File: config.mk
export PLATFORM = ihp-sg13g2
export DESIGN_NAME = rd_port_arbiter
export DESIGN_NICKNAME = d
export VERILOG_FILES = /design/src/rtl/rd_port_arbiter.sv
export SDC_FILE = /design/constraint.sdc
export NUM_CORES = 1
export LEC_CHECK = 0
export BUFFER_PORTS_ARGS = -buffer_cell sg13g2_buf_2
export CAP_MARGIN = 10
export CORE_AREA = 18 18 81 84
export DETAILED_ROUTE_END_ITERATION = 6
export DIE_AREA = 0 0 99 102
export PLACE_DENSITY = 0.78
export SETUP_SLACK_MARGIN = 0.4
export SYNTH_ARGS = -nofsm -noshare
export SYNTH_HDL_FRONTEND = slang
export SYNTH_SLANG_ARGS = --single-unit
File: constraint.sdc
create_clock -name clk -period 1.38 [get_ports clk]
set_input_delay 0.276 -clock clk [delete_from_list [all_inputs] [get_ports clk]]
set_output_delay 0.276 -clock clk [all_outputs]
set_load 0.05 [all_outputs]
File: src/rtl/rd_port_arbiter.sv
// rd_port_arbiter: shares one FWFT FIFO read port among three consumers.
// Round-robin grant in IDLE, bounded-length burst of pops in BURST, with a
// mandatory one-cycle arbitration bubble between consecutive bursts.
module rd_port_arbiter #(
    parameter int BURST_MAX = 4,   // words per grant, 1..8
    parameter int DW        = 8
) (
    input  logic          clk,
    input  logic          rst,
    input  logic          fifo_empty,
    input  logic          fifo_almost_empty,
    input  logic [DW-1:0] fifo_rdata,
    output logic          fifo_r_en,
    input  logic [2:0]    req,
    output logic [2:0]    gnt,
    output logic [DW-1:0] dout,
    output logic [2:0]    dout_valid,
    output logic          busy
);

    typedef enum logic {
        IDLE  = 1'b0,
        BURST = 1'b1
    } state_t;

    localparam logic [3:0] LIMIT_MAX = 4'(BURST_MAX);

    state_t     state, state_nxt;
    logic [2:0] gnt_nxt;
    logic [1:0] last_owner;
    logic [1:0] pick;
    logic [2:0] cnt;
    logic [3:0] burst_limit;
    logic       owner_req;
    logic       grant;
    logic       pop;
    logic       burst_end;

    // The owner is identified by the one-hot gnt, so its request is a mask-and-reduce.
    assign owner_req = |(req & gnt);
    assign grant     = (state == IDLE) && !fifo_empty && (|req);
    assign pop       = (state == BURST) && owner_req && !fifo_empty;
    assign burst_end = (state == BURST) &&
                       ((pop && ({1'b0, cnt} == burst_limit - 4'd1)) || !owner_req || fifo_empty);
    assign fifo_r_en = pop;
    assign busy      = (state == BURST);

    // Round-robin pick: scan the three slots after last_owner; the nearest set bit wins,
    // so the scan runs farthest-first and nearer hits overwrite.
    always_comb begin
        logic [1:0] idx;
        idx  = 2'd0;
        pick = 2'd0;
        for (int k = 3; k >= 1; k--) begin
            idx = 2'((32'(last_owner) + 32'(k)) % 32'd3);
            if (req[idx]) pick = idx;
        end
    end

    // Next-state and next-grant: grant on entering BURST, clear on any exit.
    always_comb begin
        state_nxt = state;
        gnt_nxt   = gnt;
        case (state)
            IDLE: begin
                gnt_nxt = 3'b000;
                if (grant) begin
                    state_nxt = BURST;
                    gnt_nxt   = 3'b001 << pick;
                end
            end
            BURST: begin
                if (burst_end) begin
                    state_nxt = IDLE;
                    gnt_nxt   = 3'b000;
                end
            end
            default: begin
                state_nxt = IDLE;
                gnt_nxt   = 3'b000;
            end
        endcase
    end

    // State and grant registers.
    always_ff @(posedge clk or negedge rst) begin
        if (!rst) begin
            state <= IDLE;
            gnt   <= 3'b000;
        end else begin
            state <= state_nxt;
            gnt   <= gnt_nxt;
        end
    end

    // Per-grant bookkeeping: owner history, burst length, word counter.
    // The counter holds on the final pop so it never wraps inside a burst.
    always_ff @(posedge clk or negedge rst) begin
        if (!rst) begin
            last_owner  <= 2'd2;
            burst_limit <= LIMIT_MAX;
            cnt         <= 3'd0;
        end else if (grant) begin
            last_owner  <= pick;
            burst_limit <= fifo_almost_empty ? 4'd1 : LIMIT_MAX;
            cnt         <= 3'd0;
        end else if (pop && !burst_end) begin
            cnt <= cnt + 3'd1;
        end
    end

    // Output register: capture the head word on each pop, tagged with its owner.
    always_ff @(posedge clk or negedge rst) begin
        if (!rst) begin
            dout       <= '0;
            dout_valid <= 3'b000;
        end else begin
            dout_valid <= pop ? gnt : 3'b000;
            if (pop) dout <= fifo_rdata;
        end
    end

endmodule
==> reports/metrics.cfg, run 1 <==
[run_status]
status = finished, final reports clean

[setup_path]
slowest_stage = dfrbpq_2
max_stage_delay_ns = 0.21
cp.arrival_ns = 1.08
cp-end-kind = flip-flop
worst_r2r_path_depth = 6
worst-path-stages = 6
start_kind = flip-flop
crit_buf_inv = 1
crit_type = flip-flop to flip-flop
critPathTopFamily = flip-flops
path_cells = a22oi_1, a21oi_2, buf_1, nand2_2, nor4_2, mux2_1
cp_max_fo = 4
critPathRequiredTime_ns = 1.47

[route]
viasPerCell = 5.68
vias = 727
drt-initial-drc-count = 55
route.detailed.wl_per_inst_microns = 25.2
route.detailed.drc = 0
drtAntennaViolNets = 0
dr.pass1.iters = 4
wl_microns = 3230

[synthesis]
ys.warnings.count = 1
syn_inst = 79
synth_area_sq_mm = 0.00177
syn-num-nets = 94
yosysSeqAreaShare_pct = 61.0
avgSynthCellArea_sq_um = 22.4
ys_types = 26
synth-main-ff-cell = dfrbpq_1
synth_seq_cells = 22

[power]
power.density_mw_per_mm2 = 815
power.total_mw = 1.81
seqPwrFrac_pct = 61.6
sw_frac_of_total_pct = 27.5
pwr-share-clk_pct = 12.1
internal_power_mw = 1.31
leakage_nw = 128
p_comb_share_pct = 26.3
max-vdd-ir-drop_v = 0.00227
p_sw_mw = 0.498

[sta]
drv_slew = 0
period_minus_slack_ns = 0.994
hold_ws_ns = 0.269
setup_ws_ns = 0.386
setup_violations = 0
worst_pin_slew_ns = 0.231
drv_fanout = 0
clock_skew_ns = 0.0116
rsz0062_at_grt = true
fin_crit_sh_pct = 72.0
fin_setup_tns_ns = 0
fmax_mhz = 1010
final_hold_viol_count = 0
timing.slew.headroom_pct = 90.8

[finish]
stdcell_count = 128
drive_above_1_share_pct = 39.8
antenna_cells = 0
fin_area_sq_mm = 0.00222
syn_to_final_growth_pct = 25.7
post-route-util_pct = 55.4
nets = 142

[worst_hold_path]
min_path_type = primary input to flip-flop
hold_depth = 2

[clocking]
clock_path_buffers = 2
cts_inserted_buffers = 5
ctsHoldBuffers = 0
cts_tree = done
htree_levels = 2
root_buffer = buf_2
clk_latency_ns = 0.20
cts_sinks = 22
clk_pin_slew_ns = 0.07

[die]
die_x_microns = 99
rows = 17
ioPinCount = 31
coreArea_sq_mm = 0.00401
tap_cells = 0
die_area_sq_mm = 0.0101
die_height_microns = 102
start_util_pct = 44.1

[place]
dp_slack_ns = 0.221
place_congestion = 0.473
place_area_sq_mm = 0.00206
port_buffers = 30
hpwl_microns = 2550
dp.cells = 111

[grt]
grt_pass1_vias = 759
grt_max_degree = 9
overflow = 0
grtUsageTotal_pct = 4.82
antenna_found_initial = 0
grt_pass1_wl_microns = 5130

[flow_run]
drv_cap = 0

## layout by cell type (no fill, tap or decap), types with 3 or more instances in the layout
| cell | Yosys | routed |
|---|---|---|
| a21o_1 | 4 | 4 |
| and2_1 | 3 | 3 |
| buf_1 | 0 | 13 |
| buf_2 | 1 | 32 |
| dfrbpq_1 | 22 | 16 |
| dfrbpq_2 | 0 | 6 |
| inv_1 | 2 | 4 |
| mux2_1 | 13 | 13 |
| nand3_1 | 3 | 3 |
| nor2_1 | 6 | 6 |
| o21ai_1 | 3 | 3 |
## state kept, by name, summed over array words and instances, names as in the netlist
signal / cells
burst_limit: 2
busy: 1
cnt: 3
dout: 8
dout_valid: 3
gnt: 3
last_owner: 2
## cells in the mapped netlist (2+ instances only)
library cell  instances  area, sq um
a21oi_2               2         29.0
o21ai_1               3         27.2
mux2_1               13          236
inv_4                 2         21.8
and2_1                3         27.2
nor2_1                6         43.5
dfrbpq_1             22         1080
a21o_1                4         50.8
nand3_1               3         27.2
nor3_2                2         32.7
nand2_1               2         14.5
nand2b_1              2         18.1
inv_1                 2         10.9
## cell families (layout without fill, tap and decap cells)
kind of cell / Yosys count / after routing / synth area share [%]
AOI/OAI and AO/OA: 11 / 11 / 7.18
muxes: 13 / 13 / 13.3
DFF: 22 / 22 / 61.0
buffers and inverters: 5 / 54 / 2.36
and+or+nand+nor: 28 / 28 / 16.1
## worst paths after layout
kind / slack [ns] / startpoint / to
min reg2reg: 0.33 / dout[3] / dout[3]
min in group asynchronous: 0.32 / rst / cnt[1]
min: 0.27 / fifo_rdata[0] / dout[0]
max: 0.39 / gnt[2] / cnt[2]
max reg2reg: 0.39 / gnt[2] / cnt[2]
max in group asynchronous: 0.76 / rst / dout[7]
## power groups by stage
stage	Clock (mW)	Sequential, mW	Combinational [mW]
5_1_grt	0.260	1.13	0.502
2_1_floorplan	0	1.32	0.115
6_report	0.219	1.11	0.477
3_3_place_gp	0	1.13	0.459
3_5_place_dp	0	1.14	0.465
4_1_cts	0.226	1.12	0.475
## layout make-up
cell class	instances	area [sq um]
inverters	4	32.7
flip-flops and latches	22	1090
clock inverters	2	10.9
multi-input cells	52	651
fillers	202	1790
clock buffers	6	52.6
repair buffers	42	385
## timing repair
| action | in CTS | in global routing |
|---|---|---|
| gates resized for setup | 2 | 5 |
| setup buffers | 5 | 4 |
| pin swaps | 2 | 6 |
| endpoints found under the setup margin | 10 | 16 |
| gates cloned | 0 | 0 |
## layer usage
| metal | track usage (%) | routed length [microns] |
|---|---|---|
| Metal2 | 12.2 | 1790 |
| Metal3 | 7.51 | 1400 |
| Metal5 | 0 | 0 |
| Metal4 | 0 | 39 |
Note: power is estimated with default switching activity, not from simulation.
==> inputs of run 2 (changes only) <==
--- a/config.mk
+++ b/config.mk
@@ -10,7 +10,7 @@
 export CORE_AREA = 18 18 81 84
 export DETAILED_ROUTE_END_ITERATION = 6
 export DIE_AREA = 0 0 99 102
-export PLACE_DENSITY = 0.78
+export PLACE_DENSITY = 0.81
 export SETUP_SLACK_MARGIN = 0.4
 export SYNTH_ARGS = -nofsm -noshare
 export SYNTH_HDL_FRONTEND = slang
==> constraint.sdc (replaced) <==
create_clock -name clk -period 0.8 [get_ports clk]
set_input_delay 0.16 -clock clk [delete_from_list [all_inputs] [get_ports clk]]
set_output_delay 0.16 -clock clk [all_outputs]
set_load 0.05 [all_outputs]
==> run 2 against run 1 <==
Critical path type unchanged. The run now ends with negative setup slack unresolved. Sequential power is 79% higher. Non-clock buffer count is 23 higher. Count of clock-buffer cells in the layout stayed put.
==> reports/metrics.cfg, run 2 (synthesis results as in run 1) <==
[sta]
fmax_mhz = 1030  ; was 1010 MHz
timing.slew.headroom_pct = 94.4  ; was 90.8%
hold_ws_ns = 0.154  ; was 0.269 ns
fin_setup_tns_ns = -2.03  ; was 0 ns
rsz0062_at_grt = true  ; unchanged
fin_crit_sh_pct = 121  ; was 72.0%
drv_slew = 0  ; unchanged
worst_pin_slew_ns = 0.140  ; was 0.231 ns
setup_violations = 24  ; was 0
final_hold_viol_count = 0  ; unchanged
setup_ws_ns = -0.171  ; was 0.386 ns
period_minus_slack_ns = 0.971  ; was 0.994 ns
clock_skew_ns = 0.0140  ; was 0.0116 ns
drv_fanout = 0  ; unchanged

[place]
dp_slack_ns = -0.136  ; was 0.221 ns
place_area_sq_mm = 0.00225  ; was 0.00206 sq mm
place_congestion = 0.496  ; was 0.473
port_buffers = 30  ; unchanged
hpwl_microns = 2600  ; was 2550 microns
dp.cells = 128  ; was 111

[worst_hold_path]
min_path_type = primary input to flip-flop  ; unchanged
min_to = burst_limit[0]  ; was dout[0]
hold_depth = 2  ; unchanged
min-delay-start = fifo_almost_empty  ; was fifo_rdata[0]

[setup_path]
crit_buf_inv = 1  ; unchanged
worst-path-stages = 6  ; unchanged
r2r_setup_slack_ns = -0.17  ; was 0.39 ns
critPathTopFamily = flip-flops  ; unchanged
slowest_stage = dfrbpq_2  ; unchanged
cp_max_fo = 4  ; unchanged
cp-end-kind = flip-flop  ; unchanged
cp.arrival_ns = 1.07  ; was 1.08 ns
start_kind = flip-flop  ; unchanged
worst_r2r_path_depth = 6  ; unchanged
rr_startpoint = gnt[2]  ; unchanged
r2r_end = cnt[2]  ; unchanged
max_stage_delay_ns = 0.20  ; was 0.21 ns
crit_type = flip-flop to flip-flop  ; unchanged
critPathRequiredTime_ns = 0.90  ; was 1.47 ns
path_cells = a22oi_1, a21oi_2, buf_1, nand2_2, nor4_2, mux2_1  ; unchanged

[finish]
mostFrequentLayoutCells = buf_2 (23), buf_1 (23), buf_8 (21), dfrbpq_2 (17), mux2_1 (13)  ; was buf_2 (32), dfrbpq_1 (16), mux2_1 (13), buf_1 (13)
nets = 165  ; was 142
fin_area_sq_mm = 0.00287  ; was 0.00222 sq mm
post-route-util_pct = 71.6  ; was 55.4%
antenna_cells = 0  ; unchanged
stdcell_count = 151  ; was 128
syn_to_final_growth_pct = 62.5  ; was 25.7%
drive_above_1_share_pct = 52.3  ; was 39.8%
top_register = dout  ; unchanged
nFillCells = 176  ; was 202
largest_reg_flops = 8  ; unchanged

[clocking]
ctsHoldBuffers = 0  ; unchanged
cts_inserted_buffers = 5  ; unchanged
htree_levels = 2  ; unchanged
cts_sinks = 22  ; unchanged
clock_path_buffers = 2  ; unchanged
root_buffer = buf_2  ; unchanged
clk_latency_ns = 0.20  ; about the same
cts_tree = done  ; unchanged
clk_pin_slew_ns = 0.08  ; was 0.07 ns

[power]
power.total_mw = 3.69  ; was 1.81 mW
max-vdd-ir-drop_v = 0.00365  ; was 0.00227 V
power.density_mw_per_mm2 = 1280  ; was 815 mW/mm^2
leakage_nw = 103  ; was 128 nW

[run_status]
failed_checks = negative setup slack
status = complete, but fails checks  ; was finished, final reports clean

[grt]
antenna_found_initial = 0  ; unchanged
grt_max_degree = 9  ; unchanged
grt_pass1_vias = 864  ; was 759
grt_pass1_wl_microns = 5720  ; was 5130 microns
overflow = 0  ; unchanged
grtUsageTotal_pct = 5.40  ; was 4.82%

[die]
tap_cells = 0  ; unchanged
die_x_microns = 99  ; unchanged
die_area_sq_mm = 0.0101  ; unchanged
ioPinCount = 31  ; unchanged
die_height_microns = 102  ; unchanged
coreArea_sq_mm = 0.00401  ; unchanged
rows = 17  ; unchanged
start_util_pct = 44.1  ; unchanged

[route]
drtAntennaViolNets = 0  ; unchanged
wl_metal3_microns = 1460  ; was 1400 microns
route.detailed.wl_per_inst_microns = 24.4  ; was 25.2 microns
wl_microns = 3680  ; was 3230 microns
viasPerCell = 5.35  ; was 5.68
wl_metal4_microns = 86  ; was 39 microns
dr.pass1.iters = 4  ; unchanged
drt-initial-drc-count = 28  ; was 55
wl_metal2_microns = 2140  ; was 1790 microns
route.detailed.drc = 0  ; unchanged
vias = 808  ; was 727

[flow_run]
drv_cap = 0  ; unchanged

run 2: what timing repair did:
item                       in CTS  in global routing
setup endpoints to repair      38                 42
gates resized for setup        46                 11
setup buffers                  12                  3
pin swaps                      10                  3
run 2: worst max path at each step:
stage | startpoint | end | slack, ns
2_1_floorplan | gnt[2] | cnt[2] | -0.18
3_3_place_gp | req[2] | cnt[2] | -0.11
3_5_place_dp | cnt[1] | cnt[0] | -0.14
4_1_cts | gnt[1] | fifo_r_en | -0.15
5_1_grt | busy | cnt[2] | -0.22
6_report | gnt[2] | cnt[2] | -0.17
run 2: power by group:
| group | internal [mW] | switching [mW] |
|---|---|---|
| Clock | 0.147 | 0.242 |
| Sequential | 1.87 | 0.121 |
| Combinational | 0.712 | 0.599 |
run 2: area by class of cell:
| class | instances | area (sq um) | share of cell area (%) |
|---|---|---|---|
| Sequential cell | 22 | 1110 | 38.6 |
| Timing Repair Buffer | 65 | 1000 | 34.8 |
| Multi-Input combinational cell | 52 | 668 | 23.2 |
| Clock buffer | 6 | 52.6 | 1.83 |
| Inverter | 4 | 32.7 | 1.14 |
| Clock inverter | 2 | 10.9 | 0.379 |
run 2: per-layer routing:
metal | share of wire (%) | global-route usage (%)
Metal2 | 58 | 13.9
Metal3 | 40 | 8.29
Metal4 | 2.3 | 0
Metal5 | 0 | 0
==> inputs of run 3 (changes only) <==
--- a/config.mk
+++ b/config.mk
@@ -8,8 +8,10 @@
 export BUFFER_PORTS_ARGS = -buffer_cell sg13g2_buf_2
 export CAP_MARGIN = 10
 export CORE_AREA = 18 18 81 84
+export CTS_BUF_LIST = sg13g2_buf_8
 export DETAILED_ROUTE_END_ITERATION = 6
 export DIE_AREA = 0 0 99 102
+export MAX_ROUTING_LAYER = Metal4
 export PLACE_DENSITY = 0.81
 export SETUP_SLACK_MARGIN = 0.4
 export SYNTH_ARGS = -nofsm -noshare
==> run 3 against run 2 <==
The run still ends with negative setup slack unresolved. Clock power increased by 94%. Count of clock-buffer cells in the layout shrank 1. Utilization increased by 1.9 points. Register-to-register slack better by 0.07 ns. Wire length fell by 2.8%. Largest power group unchanged. Setup slack improved by 0.067 ns. First-iteration DRC count down 3.6%. Sequential power about the same.
==> reports/metrics.cfg, run 3 (synthesis results as in run 1) <==
[sta]
drv_fanout = 0  ; unchanged
period_minus_slack_ns = 0.903  ; was 0.971 ns
hold_ws_ns = 0.212  ; was 0.154 ns
final_hold_viol_count = 0  ; unchanged
drv_slew = 0  ; unchanged
timing.slew.headroom_pct = 94.6  ; was 94.4%
fin_crit_sh_pct = 113  ; was 121%
worst_pin_slew_ns = 0.134  ; was 0.140 ns
fin_setup_tns_ns = -1.07  ; was -2.03 ns
clock_skew_ns = 0.00279  ; was 0.0140 ns
setup_violations = 19  ; was 24
rsz0062_at_grt = true  ; unchanged
fmax_mhz = 1110  ; was 1030 MHz
setup_ws_ns = -0.103  ; was -0.171 ns

[route]
drtAntennaViolNets = 0  ; unchanged
viasPerCell = 5.34  ; was 5.35
route.detailed.drc = 0  ; unchanged
wl_metal3_microns = 1450  ; was 1460 microns
wl_microns = 3580  ; was 3680 microns
wl_metal4_microns = 64  ; was 86 microns
drt-initial-drc-count = 27  ; was 28
vias = 790  ; was 808
dr.pass1.iters = 4  ; unchanged
wl_metal2_microns = 2070  ; was 2140 microns
route.detailed.wl_per_inst_microns = 24.2  ; was 24.4 microns

[setup_path]
crit_buf_inv = 1  ; unchanged
crit_type = flip-flop to flip-flop  ; unchanged
cp-end-kind = flip-flop  ; unchanged
path_cells = inv_4, or4_1, a21oi_2, nor2_2, mux2_1  ; was a22oi_1, a21oi_2, buf_1, nand2_2, nor4_2, mux2_1
cp.arrival_ns = 0.93  ; was 1.07 ns
slowest_stage = or4_1  ; was dfrbpq_2
max_stage_delay_ns = 0.21  ; was 0.20 ns
critPathTopFamily = simple AND/OR/NAND/NOR gates  ; was flip-flops
r2r_end = cnt[0]  ; was cnt[2]
start_kind = flip-flop  ; unchanged
cp_max_fo = 4  ; unchanged
worst_r2r_path_depth = 5  ; was 6
rr_startpoint = cnt[0]  ; was gnt[2]
r2r_setup_slack_ns = -0.10  ; was -0.17 ns
critPathRequiredTime_ns = 0.83  ; was 0.90 ns

[die]
die_height_microns = 102  ; unchanged
rows = 17  ; unchanged
ioPinCount = 31  ; unchanged
start_util_pct = 44.1  ; unchanged
die_area_sq_mm = 0.0101  ; unchanged
die_x_microns = 99  ; unchanged
coreArea_sq_mm = 0.00401  ; unchanged
tap_cells = 0  ; unchanged

[grt]
grtUsageTotal_pct = 7.34  ; was 5.40%
antenna_found_initial = 0  ; unchanged
grt_pass1_vias = 837  ; was 864
grt_max_degree = 9  ; unchanged
overflow = 0  ; unchanged
grt_pass1_wl_microns = 5610  ; was 5720 microns

[finish]
top_register = dout  ; unchanged
nFillCells = 171  ; was 176
syn_to_final_growth_pct = 66.9  ; was 62.5%
antenna_cells = 0  ; unchanged
drive_above_1_share_pct = 52.0  ; was 52.3%
layout_commonest_cell = buf_8
post-route-util_pct = 73.6  ; was 71.6%
nets = 162  ; was 165
mostFrequentLayoutCells = buf_8 (23), buf_1 (20), dfrbpq_2 (17), buf_2 (17), mux2_1 (13)  ; was buf_2 (23), buf_1 (23), buf_8 (21), dfrbpq_2 (17), mux2_1 (13)
largest_reg_flops = 8  ; unchanged

[worst_hold_path]
min-delay-start = fifo_rdata[6]  ; was fifo_almost_empty
min_to = dout[6]  ; was burst_limit[0]
min_path_type = primary input to flip-flop  ; unchanged
hold_depth = 2  ; unchanged

[clocking]
clock_path_buffers = 2  ; unchanged
cts_sinks = 22  ; unchanged
clk_latency_ns = 0.14  ; was 0.20 ns
htree_levels = 2  ; unchanged
cts_inserted_buffers = 5  ; unchanged
root_buffer = buf_8  ; was buf_2
ctsHoldBuffers = 0  ; unchanged
cts_tree = done  ; unchanged
clk_pin_slew_ns = 0.03  ; was 0.08 ns

[place]
place_congestion = 0.621  ; was 0.496
dp_slack_ns = -0.136  ; unchanged
hpwl_microns = 2600  ; unchanged
port_buffers = 30  ; unchanged

[run_status]
status = complete, but fails checks  ; unchanged
failed_checks = negative setup slack  ; unchanged

[flow_run]
drv_cap = 0  ; unchanged

[power]
power.total_mw = 4.08  ; was 3.69 mW
power.density_mw_per_mm2 = 1380  ; was 1280 mW/mm^2
leakage_nw = 101  ; was 103 nW
max-vdd-ir-drop_v = 0.00973  ; was 0.00365 V

## run 3: cell types whose count changed in the layout (fill, tap and decap cells not counted)
cell / delta
inv_1: +1
buf_4: +1
buf_16: +2
buf_1: -3
nor2_2: -1
buf_8: +2
nor2_1: +1
buf_2: -6
## run 3: worst max-delay path by stage
stage               endpoint   start  slack (ns)  cells after the start
global placement      cnt[2]  req[2]       -0.11                      6
finish                cnt[0]  cnt[0]       -0.10                      5
CTS                   cnt[0]  cnt[1]       -0.10                      5
detailed placement    cnt[0]  cnt[1]       -0.14                      5
global route          cnt[0]  cnt[0]       -0.16                      5
floorplan             cnt[2]  gnt[2]       -0.18                      5
## run 3: area by class of cell
| type | count | area [sq um] | share of cell area, % |
|---|---|---|---|
| inverter | 4 | 32.7 | 1.11 |
| sequential | 22 | 1110 | 37.6 |
| multi-input combinational | 52 | 664 | 22.5 |
| clock buffer | 5 | 118 | 4.00 |
| timing repair buffer | 62 | 1010 | 34.3 |
| clock inverter | 3 | 16.3 | 0.554 |
## run 3: worst reg2reg max path, delay by kind of cell (launching register included)
kind	cells	stage delay [ns]
AOI/OAI and AO/OA	1	0.13
buffers and inverters	1	0.03
DFF	1	0.20
muxes	1	0.13
and+or+nand+nor	2	0.29
## run 3: timing repair
item,4_1_cts,5_1_grt
pin swaps,7,9
endpoints found under the setup margin,54,38
resized for setup,52,5
setup buffers,8,4
cloned,0,0
## run 3: power breakdown
group	internal, mW	switching [mW]
sequential	1.88	0.121
clock	0.472	0.283
combinational	0.724	0.595
total	3.08	0.998
## run 3: per-layer routing
layer / vias to the layer above / part of all wire (%) / global-route usage [%]
Metal1: 429 / - / -
Metal2: 340 / 58 / 14.1
Metal3: 21 / 40 / 7.80
Metal4: 0 / 1.8 / 0
Metal5: - / 0 / -
## run 3: per-stage QoR
step	instance area, sq um	cells
3_3_place_gp	2250	128
3_5_place_dp	2250	128
6_report	2950	148
2_1_floorplan	1810	79
5_1_grt	2950	148
4_1_cts	2860	144
